### src/rtl/ras.sv
// Return address stack: circular buffer with saturating occupancy and checkpoint recovery.
// Optional RAS_RECOVER_TOP_EN: recovery also rewrites the checkpointed top entry.
module ras #(
   parameter int DEPTH = 8,
   parameter int PTR_W = $clog2(DEPTH)
) (
   input  logic             clk,
   input  logic             rst,
   input  logic             push_i,
   input  logic [29:0]      push_pc_i,
   input  logic             pop_i,
   input  logic             recover_i,
   input  logic [PTR_W-1:0] recover_ptr_i,
   input  logic [PTR_W:0]   recover_cnt_i,
   input  logic [29:0]      recover_top_i,
   output logic [29:0]      top_o,
   output logic             valid_o,
   output logic [PTR_W-1:0] ptr_o,
   output logic [PTR_W:0]   cnt_o
);

   localparam logic [PTR_W:0] FULL = (PTR_W+1)'(DEPTH);

   logic [29:0]      mem_q [DEPTH];
   logic [PTR_W-1:0] ptr_q, ptr_d;
   logic [PTR_W:0]   cnt_q, cnt_d;
   logic             wr_en;
   logic [PTR_W-1:0] wr_addr;
   logic [29:0]      wr_data;

   always_comb begin
      ptr_d   = ptr_q;
      cnt_d   = cnt_q;
      wr_en   = 1'b0;
      wr_addr = ptr_q;
      wr_data = push_pc_i;
      if (recover_i) begin
         ptr_d = recover_ptr_i;
         cnt_d = (recover_cnt_i > FULL) ? FULL : recover_cnt_i;
`ifdef RAS_RECOVER_TOP_EN
         wr_en   = 1'b1;
         wr_addr = recover_ptr_i;
         wr_data = recover_top_i;
`endif
      end else if (push_i && pop_i && cnt_q != '0) begin
         // tail call: replace the top in place
         wr_en = 1'b1;
      end else if (push_i) begin
         wr_en   = 1'b1;
         wr_addr = ptr_q + 1'b1;
         ptr_d   = ptr_q + 1'b1;
         if (cnt_q != FULL) cnt_d = cnt_q + 1'b1;
      end else if (pop_i && cnt_q != '0) begin
         ptr_d = ptr_q - 1'b1;
         cnt_d = cnt_q - 1'b1;
      end
   end

`ifndef RAS_RECOVER_TOP_EN
   logic unused_top;
   assign unused_top = ^recover_top_i;
`endif

   always_ff @(posedge clk) begin
      if (rst) begin
         ptr_q <= '0;
         cnt_q <= '0;
      end else begin
         ptr_q <= ptr_d;
         cnt_q <= cnt_d;
         if (wr_en) mem_q[wr_addr] <= wr_data;
      end
   end

   assign top_o   = (cnt_q == '0) ? '0 : mem_q[ptr_q];
   assign valid_o = (cnt_q != '0);
   assign ptr_o   = ptr_q;
   assign cnt_o   = cnt_q;

endmodule

### config.mk
export PLATFORM = asap7
export DESIGN_NAME = ras
export DESIGN_NICKNAME = d
export VERILOG_FILES = /design/src/rtl/ras.sv
export SDC_FILE = /design/constraint.sdc
export NUM_CORES = 1
export LEC_CHECK = 0
export ABC_AREA = 1
export BUFFER_PORTS_ARGS = -buffer_cell BUFx2_ASAP7_75t_R
export CAP_MARGIN = 25
export CORE_MARGIN = 1
export CORE_UTILIZATION = 60
export CORNER = TC
export DETAILED_ROUTE_END_ITERATION = 8
export PLACE_DENSITY_LB_ADDON = 0.12
export SLEW_MARGIN = 40
export SYNTH_ARGS = -nofsm -noshare
export SYNTH_HDL_FRONTEND = slang
export SYNTH_SLANG_ARGS = --single-unit
### constraint.sdc
# times in ps, capacitances in fF
create_clock -name clk -period 924 [get_ports clk]
set_input_delay 0 -clock clk [delete_from_list [all_inputs] [get_ports clk]]
set_output_delay 0 -clock clk [all_outputs]
set_load 5 [all_outputs]
After elaboration in Yosys (flattened, before gate mapping)

Memory sizes are Yosys's and may differ from the RTL's. A register that Yosys moved wholly into a read port is not among the register bits.
Cells that the tools add are included.

Add/sub/neg operators: 4
Order comparisons: 1
Eq/ne operators: 3
Mux-type cells: 22
Reduce and logical (&&, ||, !) cells: 8

Operator list:

| cell                                                                    | number |
|---|---|
| 30-bit two-way mux                                                      | 1 |
| 3-bit two-way mux                                                       | 9 |
| 4-bit two-way mux                                                       | 6 |
| 1-bit two-way mux                                                       | 6 |
| 4-bit by 1-bit adder with 4-bit output, second input constant           | 1 |
| 4-bit greater-than comparator, second input constant                    | 1 |
| 4-bit logical NOT                                                       | 1 |
| 4-bit inequality test, second input constant                            | 1 |
| 4-bit nonzero test                                                      | 1 |
| 4-bit by 1-bit subtractor with 4-bit output, second input constant      | 1 |
| 3-bit by 1-bit adder with 3-bit output, second input constant           | 1 |
| 1-bit logical AND                                                       | 3 |
| 3-bit by 1-bit inequality test with 1-bit output, second input constant | 1 |
| 3-bit AND reduction                                                     | 1 |
| 3-bit nonzero test                                                      | 1 |
| 3-bit by 1-bit subtractor with 3-bit output, second input constant      | 1 |
| 2-bit inequality test, second input constant                            | 1 |
| 2-bit AND reduction                                                     | 1 |

Bits in registers: 7
Memory bits (writable): 240
Output and inout bits: 38
Logic and storage cells: 41
Memories: 1

Memories:

| memory | depth | bits a word | read ports | clocked after Yosys merged registers in | write ports | line | text |
|---|---|---|---|---|---|---|---|
| mem_q  | 8     | 30          | 1          | 1                                       | 1           | 24   | `logic [29:0] mem_q [DEPTH];` |

Logic depth before layout (Yosys ltp)

Gate-level depths: netlist of run 1.

Depth after elaboration: 8
Mapped depth: 12
Gate-level depth less buffers: 9

Least setup slack after synthesis of run 1

No wires, ideal clock.

Kind: reg2reg
Start point: register cnt_q[0] (netlist: cnt_o[0])
End point: memory mem_q[6][10]
Setup time: 20.6 ps
Arrival time: 307.2 ps
Data required time: 903.4 ps
Slack: 596.2 ps
Stages on the path, launching flop included: 11
Path buffers: 2
Period minus slack after synthesis: 327.8 ps
Cell sequence: DFFHQNx1 -> NAND2x1 -> OAI21x1 -> NAND2x1 -> NAND2x1 -> AOI21x1 -> INVx1 -> BUFx3 -> BUFx3 -> OAI21x1 -> NAND2x1

Word-level cells in the longest chain between the ends: 7
Elaborated cells between the ends (all ways): 9
Those cells by class: mux (7); reduce/logical (2)

Ends and longest elaborated chain:

| what                                    | line | text |
|---|---|---|
| start: declaration                      | 26   | `logic [PTR_W:0] cnt_q, cnt_d;` |
| start signal: assignment                | 70   | `cnt_q <= cnt_d;` |
| 4-bit nonzero test (*)                  | 45   | `end else if (push_i && pop_i && cnt_q != '0) begin` |
| 1-bit logical AND (*)                   | 45   |  |
| 1-bit two-way mux                       | 45   |  |
| 1-bit two-way mux                       | 37   | `if (recover_i) begin` |
| 1-bit two-way mux                       | 71   | `if (wr_en) mem_q[wr_addr] <= wr_data;` |
| 1-bit two-way mux                       | 65   | `if (rst) begin` |
| 1-bit two-way mux (not written as such) | 71   |  |
| end: declaration                        | 24   |  |

Every way passes the cells marked *; elsewhere a longest branch is shown, timed or not.

Worst setup path after layout of run 1

Start point: register cnt_q[0] (netlist: cnt_o[0])
End point: memory mem_q[1][7]

Same word-level chain as after synthesis.

==> results of run 1 <==
==> repair_timing <==
| action | 4_1_cts | 5_1_grt |
|---|---|---|
| endpoints found under the hold margin | 250 | 0 |
| hold buffers | 237 | 0 |
| gates resized for setup | 0 | 0 |
==> layer usage <==
metal  GRT usage [%]  routed length (um)
M7                 0                   0
M6                 0                   0
M5              2.05                 100
M4              2.01                 425
M3              29.0                2580
M2              28.4                1740
==> critical path, cell delays in order, from the launching register on <==
cell and delay [ps]:
DFFHQNx1_ASAP7_75t_R 75, NAND2x1_ASAP7_75t_R 26, OAI21x1_ASAP7_75t_R 56, NAND2x1_ASAP7_75t_R 27, NAND2x1_ASAP7_75t_R 19, AOI21x1_ASAP7_75t_R 14
BUFx10_ASAP7_75t_R 33, INVx5_ASAP7_75t_R 85, BUFx6f_ASAP7_75t_R 77, OAI21x1_ASAP7_75t_R 26, NAND2x1_ASAP7_75t_R 20, BUFx2_ASAP7_75t_R 20
==> placed cells by master, fill, tap and decap left out, types with 2 or more instances in the layout <==
cell                  synthesis  final
AO22x1_ASAP7_75t_R            2      2
INVx3_ASAP7_75t_R             2      5
BUFx6f_ASAP7_75t_R            1      6
BUFx3_ASAP7_75t_R            63     14
OAI21x1_ASAP7_75t_R         253    253
BUFx12_ASAP7_75t_R            0      4
NAND2x1_ASAP7_75t_R         262    262
AOI21x1_ASAP7_75t_R          37     37
BUFx12f_ASAP7_75t_R           0      5
NOR2x1_ASAP7_75t_R           14     14
AO21x1_ASAP7_75t_R          303    303
BUFx8_ASAP7_75t_R             0     28
DFFHQNx1_ASAP7_75t_R        250    248
BUFx4f_ASAP7_75t_R            1      9
NAND3x1_ASAP7_75t_R         246    246
INVx1_ASAP7_75t_R           263    260
XOR2x2_ASAP7_75t_R            5      5
AND2x2_ASAP7_75t_R            6      6
BUFx16f_ASAP7_75t_R           0     13
BUFx24_ASAP7_75t_R            0      4
INVx5_ASAP7_75t_R             0      2
OR3x1_ASAP7_75t_R             4      4
BUFx4_ASAP7_75t_R             0      4
BUFx10_ASAP7_75t_R            0      7
BUFx2_ASAP7_75t_R           116    328
==> flip-flops by register name, summed over array words and instances (netlist names), named ones only <==
signal / flops
ptr_o: 3
mem_q: 240
cnt_o: 4
==> where the power goes <==
part           leakage, nW  total (mW)  switching, mW  internal, mW
registers             56.7       0.565         0.0576         0.508
clock network         10.3       0.275          0.120         0.154
logic                  148       0.539          0.314         0.225
total                  215        1.38          0.492         0.887
==> final cells by class <==
| type | instances | area, um2 |
|---|---|---|
| Clock buffer | 55 | 7.83 |
| Tap cell | 142 | 4.14 |
| Clock inverter | 1 | 0.0729 |
| Sequential cell | 250 | 72.9 |
| Inverter | 266 | 11.9 |
| Fill cell | 1920 | 113 |
| Multi-Input combinational cell | 1138 | 127 |
| Timing Repair Buffer | 367 | 34.1 |
==> cells by family (layout without fill, tap and decap cells) <==
| logic type | after synthesis | count (layout) | share of synthesized area, % |
|---|---|---|---|
| flops | 250 | 250 | 32.3 |
| xor+xnor | 6 | 6 | 0.426 |
| fa+ha+maj | 1 | 1 | 0.0904 |
| simple gates | 534 | 534 | 28.7 |
| compound gates | 597 | 597 | 26.9 |
| buf+inv | 449 | 689 | 11.6 |
==> worst paths after layout <==
path                                   start            to  cells after the start
worst max-delay path                cnt_o[0]   mem_q[1][7]                     11
worst min-delay path               recover_i      cnt_o[3]                      8
worst max register to register      cnt_o[0]   mem_q[1][7]                     11
worst min register to register  mem_q[7][25]  mem_q[7][25]                      3
==> impl_metrics.yaml, run 1 <==
power:
  design_power_total_mw: 1.38
  power.density_nw_per_um2: 5350
  peakVddDrop_mv: 1.64
  static-leakage-power_nw: 215
critical_path:
  worst_setup_path_start_kind: "flop"
  regToRegSetupSlack_ps: 311
  critPathCaptureType: "flop"
  required_ps: 1012
  worst-endpoint-arrival_ps: 701
  path_max_fanout: 65
  worstSetupPathType: "flop to flop"
yosys:
  postSynthRegisterBits: 250
  ys_async_sr_fraction_pct: 0
  synth.most_common_cell: "AO21x1_ASAP7_75t_R"
  yosysWarnings: 1
  synth_top_cell_by_area: "DFFHQNx1_ASAP7_75t_R"
  post_synth_top_area_share_pct: 32.3
  yosys_most_used_dff: "DFFHQNx1_ASAP7_75t_R"
  count_of_different_cell_masters_after_synthesis: 25
  synthTopCellsByCount: "AO21x1_ASAP7_75t_R, INVx1_ASAP7_75t_R, NAND2x1_ASAP7_75t_R"
  ys_top_cells_by_area: "DFFHQNx1_ASAP7_75t_R, NAND3x1_ASAP7_75t_R, OAI21x1_ASAP7_75t_R, AO21x1_ASAP7_75t_R, NAND2x1_ASAP7_75t_R"
  postSynthCellCount: 1837
  seq_total_area_yosys_pct: 32.3
  post_synth.cell_area_avg_um2: 0.123
  synthesis.nets: 1910
  mappedNetlistArea_um2: 226
finish:
  final_util_pct: 69.6
  diodes: 0
  final_cells: 2219
  synthesis_to_finish_area_growth_pct: 14.1
  layout-drive-gt1-share_pct: 21.5
  finish.net_count: 2127
  final_instance_area_um2: 258
global_route:
  grt.total_usage_pct: 12.8
  residual_overflow_from_global_routing: 0
  vias_in_the_first_global_route: 15600
  grt_pass1_wl_um: 7720
  pin_count_of_the_biggest_net_entering_global_routing: 66
floorplanning:
  io_pins: 110
  floorplan.die.height_um: 21.4
  die-area_um2: 458
  rows: 71
  die_width_um: 21.4
  floorplan.initialDensity_pct: 60.9
  core_area_um2: 371
sta:
  post-route-min-period_ps: 613
  achievable-frequency_mhz: 1630
  fin_crit_sh_pct: 66.3
  max_slew.worst_pin.slew_ps: 203
  final_hold_slack_ps: 6.90
  finalWorstSetupSlack_ps: 311
  hold_viol_final: 0
  fin_tns_setup_ps: 0
  fin_skew_ps: 11.8
  report.final.slew_viol_count: 0
  maxSlewHeadroom_pct: 36.4
  rsz0062_at_grt: "no"
  finalSetupViolations: 0
clocking:
  cts_setup_buffers: 0
  cts_inserted_buffers: 31
  ctsHtreeMaxLevel: 1
  clock_latency_ps: 108
  cts_tree: "done"
  register_clock_pin_slew_on_the_reported_worst_setup_and_hold_paths_ps: 17
  clock_tree.buffer_depth: 3
  cts-root-buf: "BUFx4_ASAP7_75t_R"
  numClockSinks: 250
route:
  antenna_violating_nets_post_route: 0
  route.vias.total: 16400
  routed_wirelength_um: 4840
  detailedRoute.firstPassIterationCount: 4
  drc: 0
  first_iter_violations: 299
  vias_per_cell: 7.39
  post_drt_wl_per_cell_um: 2.18
hold_path:
  hold_path_class: "input port to flop"
placed_design:
  post-place-cells: 1918
  detailed_place_hpwl_um: 2720
  detailedPlace.worstSlack_ps: 398
  dpl_cell_area_um2: 231
  routability_congestion_estimate: 0.538
  numPortBuffers: 79
flow_run:
  drv.max_cap_violation_count: 0
outcome:
  status: "finished clean"
No activity file was read; power rests on OpenSTA's default activity.
==> run 2: changes to the inputs <==
- CORE_UTILIZATION: 60 -> 56
- clock period: 924 -> 515 ps (I/O delays scaled with it)
==> run 2 against run 1 <==
Core utilization fell by 6.3 points. Final cell count fell by 0.32%. Sequential cell count did not move. Non-clock buffer count fell by 12. Critical endpoint is now mem_q[0][23].
==> impl_metrics.yaml, run 2 (synthesized netlist as in run 1, its figures left out) <==
critical_path:
  worst_setup_path_start_kind: "flop"
  critPathCaptureType: "flop"
  regToRegStartpoint: "cnt_o[0]"
  path_max_fanout: 59
  crit_slowest_cell: "DFFHQNx1_ASAP7_75t_R"
  start_point_of_the_critical_path: "cnt_o[0]"
  critical_path.most_common_cell: "NAND2x1_ASAP7_75t_R"
  crit_path_cell_trace: "NAND2x1 > OAI21x1 > NAND2x1 > NAND2x1 > AOI21x1 > BUFx6f > NAND3x1 > BUFx2 > NAND2x1 > BUFx2"
  highest_cell_delay_on_the_worst_timing_path_ps: 75
  worst-endpoint-arrival_ps: 564
  required_ps: 612
  worstSetupPathType: "flop to flop"
sta:
  post-route-min-period_ps: 467
  hold_viol_final: 0
  maxSlewHeadroom_pct: 23.7
  fin_crit_sh_pct: 90.7
  rsz0062_at_grt: "no"
  fin_tns_setup_ps: 0
  achievable-frequency_mhz: 2140
  max_slew.worst_pin.slew_ps: 244
  final_hold_slack_ps: 5.92
  report.final.slew_viol_count: 0
  finalSetupViolations: 0
  fin_skew_ps: 9.30
global_route:
  grt.busiest_layer: "M2"
  vias_in_the_first_global_route: 15500
  grt_use_m2_pct: 27.4
  grt.total_usage_pct: 12.2
  residual_overflow_from_global_routing: 0
  grt_pass1_wl_um: 7740
  m3_usage_pct: 27.3
  pin_count_of_the_biggest_net_entering_global_routing: 121
  groute.layer.m4.usage_pct: 2.05
clocking:
  cts_tree: "done"
  clock_tree.buffer_depth: 3
  cts_resized: 0
  clock_latency_ps: 107
  register_clock_pin_slew_on_the_reported_worst_setup_and_hold_paths_ps: 17
  ctsHtreeMaxLevel: 1
  cts_setup_buffers: 0
  numClockSinks: 250
  cts_inserted_buffers: 31
  postCtsHoldBufs: 234
  cts-root-buf: "BUFx4_ASAP7_75t_R"
finish:
  largest-register: "mem_q"
  finish.net_count: 2115
  multi_input_comb_area_um2: 127
  final_common_cell: "BUFx2_ASAP7_75t_R"
  final_cells: 2212
  final_util_pct: 63.3
  most-common-layout-cells: "BUFx2_ASAP7_75t_R, AO21x1_ASAP7_75t_R, NAND2x1_ASAP7_75t_R"
  layout-drive-gt1-share_pct: 21.0
  seq_cell_area_um2: 72.9
  n_fill_cell: 2208
  largest_reg_flops: 240
  synthesis_to_finish_area_growth_pct: 12.1
  diodes: 0
placed_design:
  routability_congestion_estimate: 0.537
  post-place-cells: 1917
  detailed_place_hpwl_um: 2600
  numPortBuffers: 79
power:
  peakVddDrop_mv: 3.05
  static-leakage-power_nw: 205
  net-switching-power_mw: 0.869
  cell_internal_pwr_mw: 1.54
  power.clock.fraction_pct: 19.1
  design_power_total_mw: 2.41
  comb_power_share_pct: 39.0
  share_seq_of_total_power_pct: 41.9
  switching_share_pct: 36.0
  power.density_nw_per_um2: 9520
route:
  routed_wirelength_um: 4880
  vias_per_cell: 7.36
  antenna_violating_nets_post_route: 0
  post_drt_wl_per_cell_um: 2.21
  first_iter_violations: 216
  route.vias.total: 16300
  detailedRoute.firstPassIterationCount: 4
  drc: 0
floorplanning:
  core_area_um2: 400
  die_width_um: 22.1
  rows: 74
  floorplan.die.height_um: 22.1
  io_pins: 110
  floorplan.initialDensity_pct: 56.4
  die-area_um2: 488
hold_path:
  holdCritStartpoint: "recover_i"
  hold_path_class: "input port to flop"
flow_run:
  drv.max_cap_violation_count: 0
outcome:
  status: "finished clean"
run 2: cell types whose count changed in the layout (fill, tap and decap cells not counted), sizes merged:
| cell | change |
|---|---|
| BUF | -14 |
| INV | +1 |
run 2: path summary, 6_finish.rpt:
path / to / slack, ps / cells after the start
worst min-delay path: cnt_o[3] / 6 / 8
worst max-delay path: mem_q[0][23] / 48 / 10
worst min register to register: mem_q[3][23] / 63 / 3
worst max register to register: mem_q[0][23] / 48 / 10
run 2: power by group through the flow:
stage / clock network [mW] / registers [mW] / logic (mW)
2_1_floorplan: 0 / 1.02 / 0.793
3_3_place_gp: 0 / 1.03 / 0.873
3_5_place_dp: 0 / 1.03 / 0.884
4_1_cts: 0.465 / 1.01 / 0.936
5_1_grt: 0.485 / 1.02 / 0.990
6_report: 0.462 / 1.01 / 0.940
run 2: stage by stage:
stage	instance area (um2)	worst slack [ps]
2_1_floorplan	226	187
3_3_place_gp	226	114
3_5_place_dp	227	109
4_1_cts	251	78.3
5_1_grt	253	48.4
6_report	253	47.8
run 2: layout make-up:
type / instances / share of cell area [%]
repair buffers: 355 / 11.9
clock buffers: 53 / 2.83
well taps: 148 / 1.70
multi-input cells: 1138 / 50.1
inverters: 266 / 4.67
clock inverters: 2 / 0.0576
flip-flops and latches: 250 / 28.8
run 2: critical path, delay by kind of cell (launching register included):
family / cells / cell delay, ps
AOI/OAI and AO/OA: 2 / 82
buffers and inverters: 3 / 93
and+or+nand+nor: 5 / 139
DFF: 1 / 75
run 2: layer usage:
| metal | vias up | wire [um] |
|---|---|---|
| M1 | 6340 | - |
| M2 | 9002 | 1800 |
| M3 | 806 | 2550 |
| M4 | 130 | 434 |
| M5 | 0 | 103 |
| M6 | 0 | 0 |
| M7 | - | 0 |
==> run 3: changes to the inputs <==
- CORE_UTILIZATION: 56 -> 57
- CTS_BUF_LIST: default -> BUFx8_ASAP7_75t_R
==> run 3 against run 2 <==
Fmax up 9.4%. Sequential power about the same. Final area down 3.2%. Setup slack better by 40 ps. Core utilization down 0.66 points. Power down 0.32%. Die area down 1.6%. Critical path type unchanged. Highest routed layer unchanged.
==> impl_metrics.yaml, run 3 (synthesized netlist as in run 1, its figures left out) <==
critical_path:
  worstSetupPathDepth: 9
  required_ps: 589
  crit_path_cell_trace: "NAND2x1 > OAI21x1 > NAND2x1 > NAND2x1 > AOI21x1 > BUFx24 > NAND3x1 > BUFx2 > NAND2x1"
  worstSetupPathType: "flop to flop"
  crit_buf_inv: 2
  path_max_fanout: 120
  path_delay_family: "simple AND/OR/NAND/NOR gates"
  critical_path.most_common_cell: "NAND2x1_ASAP7_75t_R"
  worst_setup_path_start_kind: "flop"
  highest_cell_delay_on_the_worst_timing_path_ps: 71
  worst-endpoint-arrival_ps: 501
  crit_slowest_cell: "DFFHQNx1_ASAP7_75t_R"
  worst-r2r-cell-count: 9
  critPathCaptureType: "flop"
sta:
  max_slew.worst_pin.slew_ps: 202
  final_hold_slack_ps: 2.17
  fin_tns_setup_ps: 0
  report.final.slew_viol_count: 0
  hold_viol_final: 0
  fin_crit_sh_pct: 82.9
  post-route-min-period_ps: 427
  achievable-frequency_mhz: 2340
  fin_skew_ps: 3.80
  rsz0062_at_grt: "no"
  finalSetupViolations: 0
  maxSlewHeadroom_pct: 37.0
global_route:
  grt_pass1_wl_um: 7520
  pin_count_of_the_biggest_net_entering_global_routing: 121
  grt.total_usage_pct: 12.0
  vias_in_the_first_global_route: 15000
  residual_overflow_from_global_routing: 0
floorplanning:
  floorplan.initialDensity_pct: 57.7
  floorplan.die.height_um: 21.9
  die-area_um2: 480
  die_width_um: 21.9
  rows: 73
  core_area_um2: 392
  io_pins: 110
finish:
  final_util_pct: 62.6
  synthesis_to_finish_area_growth_pct: 8.58
  n_fill_cell: 2152
  largest_reg_flops: 240
  most-common-layout-cells: "AO21x1_ASAP7_75t_R, INVx1_ASAP7_75t_R, NAND2x1_ASAP7_75t_R"
  seq_cell_area_um2: 72.9
  layout-drive-gt1-share_pct: 16.3
  largest-register: "mem_q"
  diodes: 0
  multi_input_comb_area_um2: 127
  final_common_cell: "AO21x1_ASAP7_75t_R"
  finish.net_count: 2017
power:
  design_power_total_mw: 2.40
  peakVddDrop_mv: 2.81
  static-leakage-power_nw: 194
  power.density_nw_per_um2: 9800
placed_design:
  detailed_place_hpwl_um: 2610
  numPortBuffers: 79
  routability_congestion_estimate: 0.546
route:
  drc: 0
  route.vias.total: 15900
  routed_wirelength_um: 4750
  vias_per_cell: 7.53
  first_iter_violations: 174
  post_drt_wl_per_cell_um: 2.25
  antenna_violating_nets_post_route: 0
  detailedRoute.firstPassIterationCount: 4
clocking:
  clock_latency_ps: 80
  cts-root-buf: "BUFx8_ASAP7_75t_R"
  clock_tree.buffer_depth: 3
  ctsHtreeMaxLevel: 2
  cts_inserted_buffers: 34
  register_clock_pin_slew_on_the_reported_worst_setup_and_hold_paths_ps: 16
  cts_tree: "done"
  numClockSinks: 250
hold_path:
  hold_path_class: "input port to flop"
  worst_hold_path.num_cells: 5
outcome:
  status: "finished clean"
flow_run:
  drv.max_cap_violation_count: 0
==> run 3: where the power goes <==
| part | internal, mW | leakage (nW) | switching (mW) |
|---|---|---|---|
| Clock | 0.275 | 10.3 | 0.214 |
| Combinational | 0.354 | 127 | 0.550 |
| Sequential | 0.912 | 56.7 | 0.0986 |
| Total | 1.54 | 194 | 0.863 |
==> run 3: layout make-up <==
type,count,share of cell area [%]
clock buffer,41,2.93
inverter,266,4.83
sequential,250,29.7
clock inverter,16,0.309
tap,146,1.74
multi-input combinational,1138,51.7
timing repair buffer,254,8.76
==> run 3: per-layer routing <==
metal  up-vias  track usage [%]  wire [um]
M7           -                0          0
M1        6143                -          -
M6           0                0          0
M5           0             1.81         85
M2        8802             27.4       1750
M4         112             2.18        443
M3         835             26.4       2470
==> run 3: final timing paths <==
check | startpoint | to | slack [ps]
worst max-delay path | cnt_o[2] | mem_q[5][21] | 88
worst min-delay path | push_pc_i[15] | mem_q[5][15] | 2
worst max register to register | cnt_o[2] | mem_q[5][21] | 88
worst min register to register | mem_q[7][24] | mem_q[7][24] | 63
==> run 3: worst reg2reg max path, stage delays in order (launching register included) <==
cell and delay, ps:
DFFHQNx1_ASAP7_75t_R 71, NAND2x1_ASAP7_75t_R 27, OAI21x1_ASAP7_75t_R 56, NAND2x1_ASAP7_75t_R 29
NAND2x1_ASAP7_75t_R 19, AOI21x1_ASAP7_75t_R 26, BUFx24_ASAP7_75t_R 53, NAND3x1_ASAP7_75t_R 106
BUFx2_ASAP7_75t_R 28, NAND2x1_ASAP7_75t_R 8
==> run 3: repair_timing <==
item	CTS	global route
hold buffers	132	0
hold endpoints to repair	250	0
resized for setup	0	0
setup buffers	0	0
==> run 3: through the flow <==
stage / setup WS (ps) / instance area, um2 / std cells
global route: 81.1 / 245 / 2111
CTS: 110 / 245 / 2111
finish: 88.0 / 245 / 2111
floorplan: 187 / 226 / 1837
detailed placement: 108 / 228 / 1922
global placement: 112 / 227 / 1918
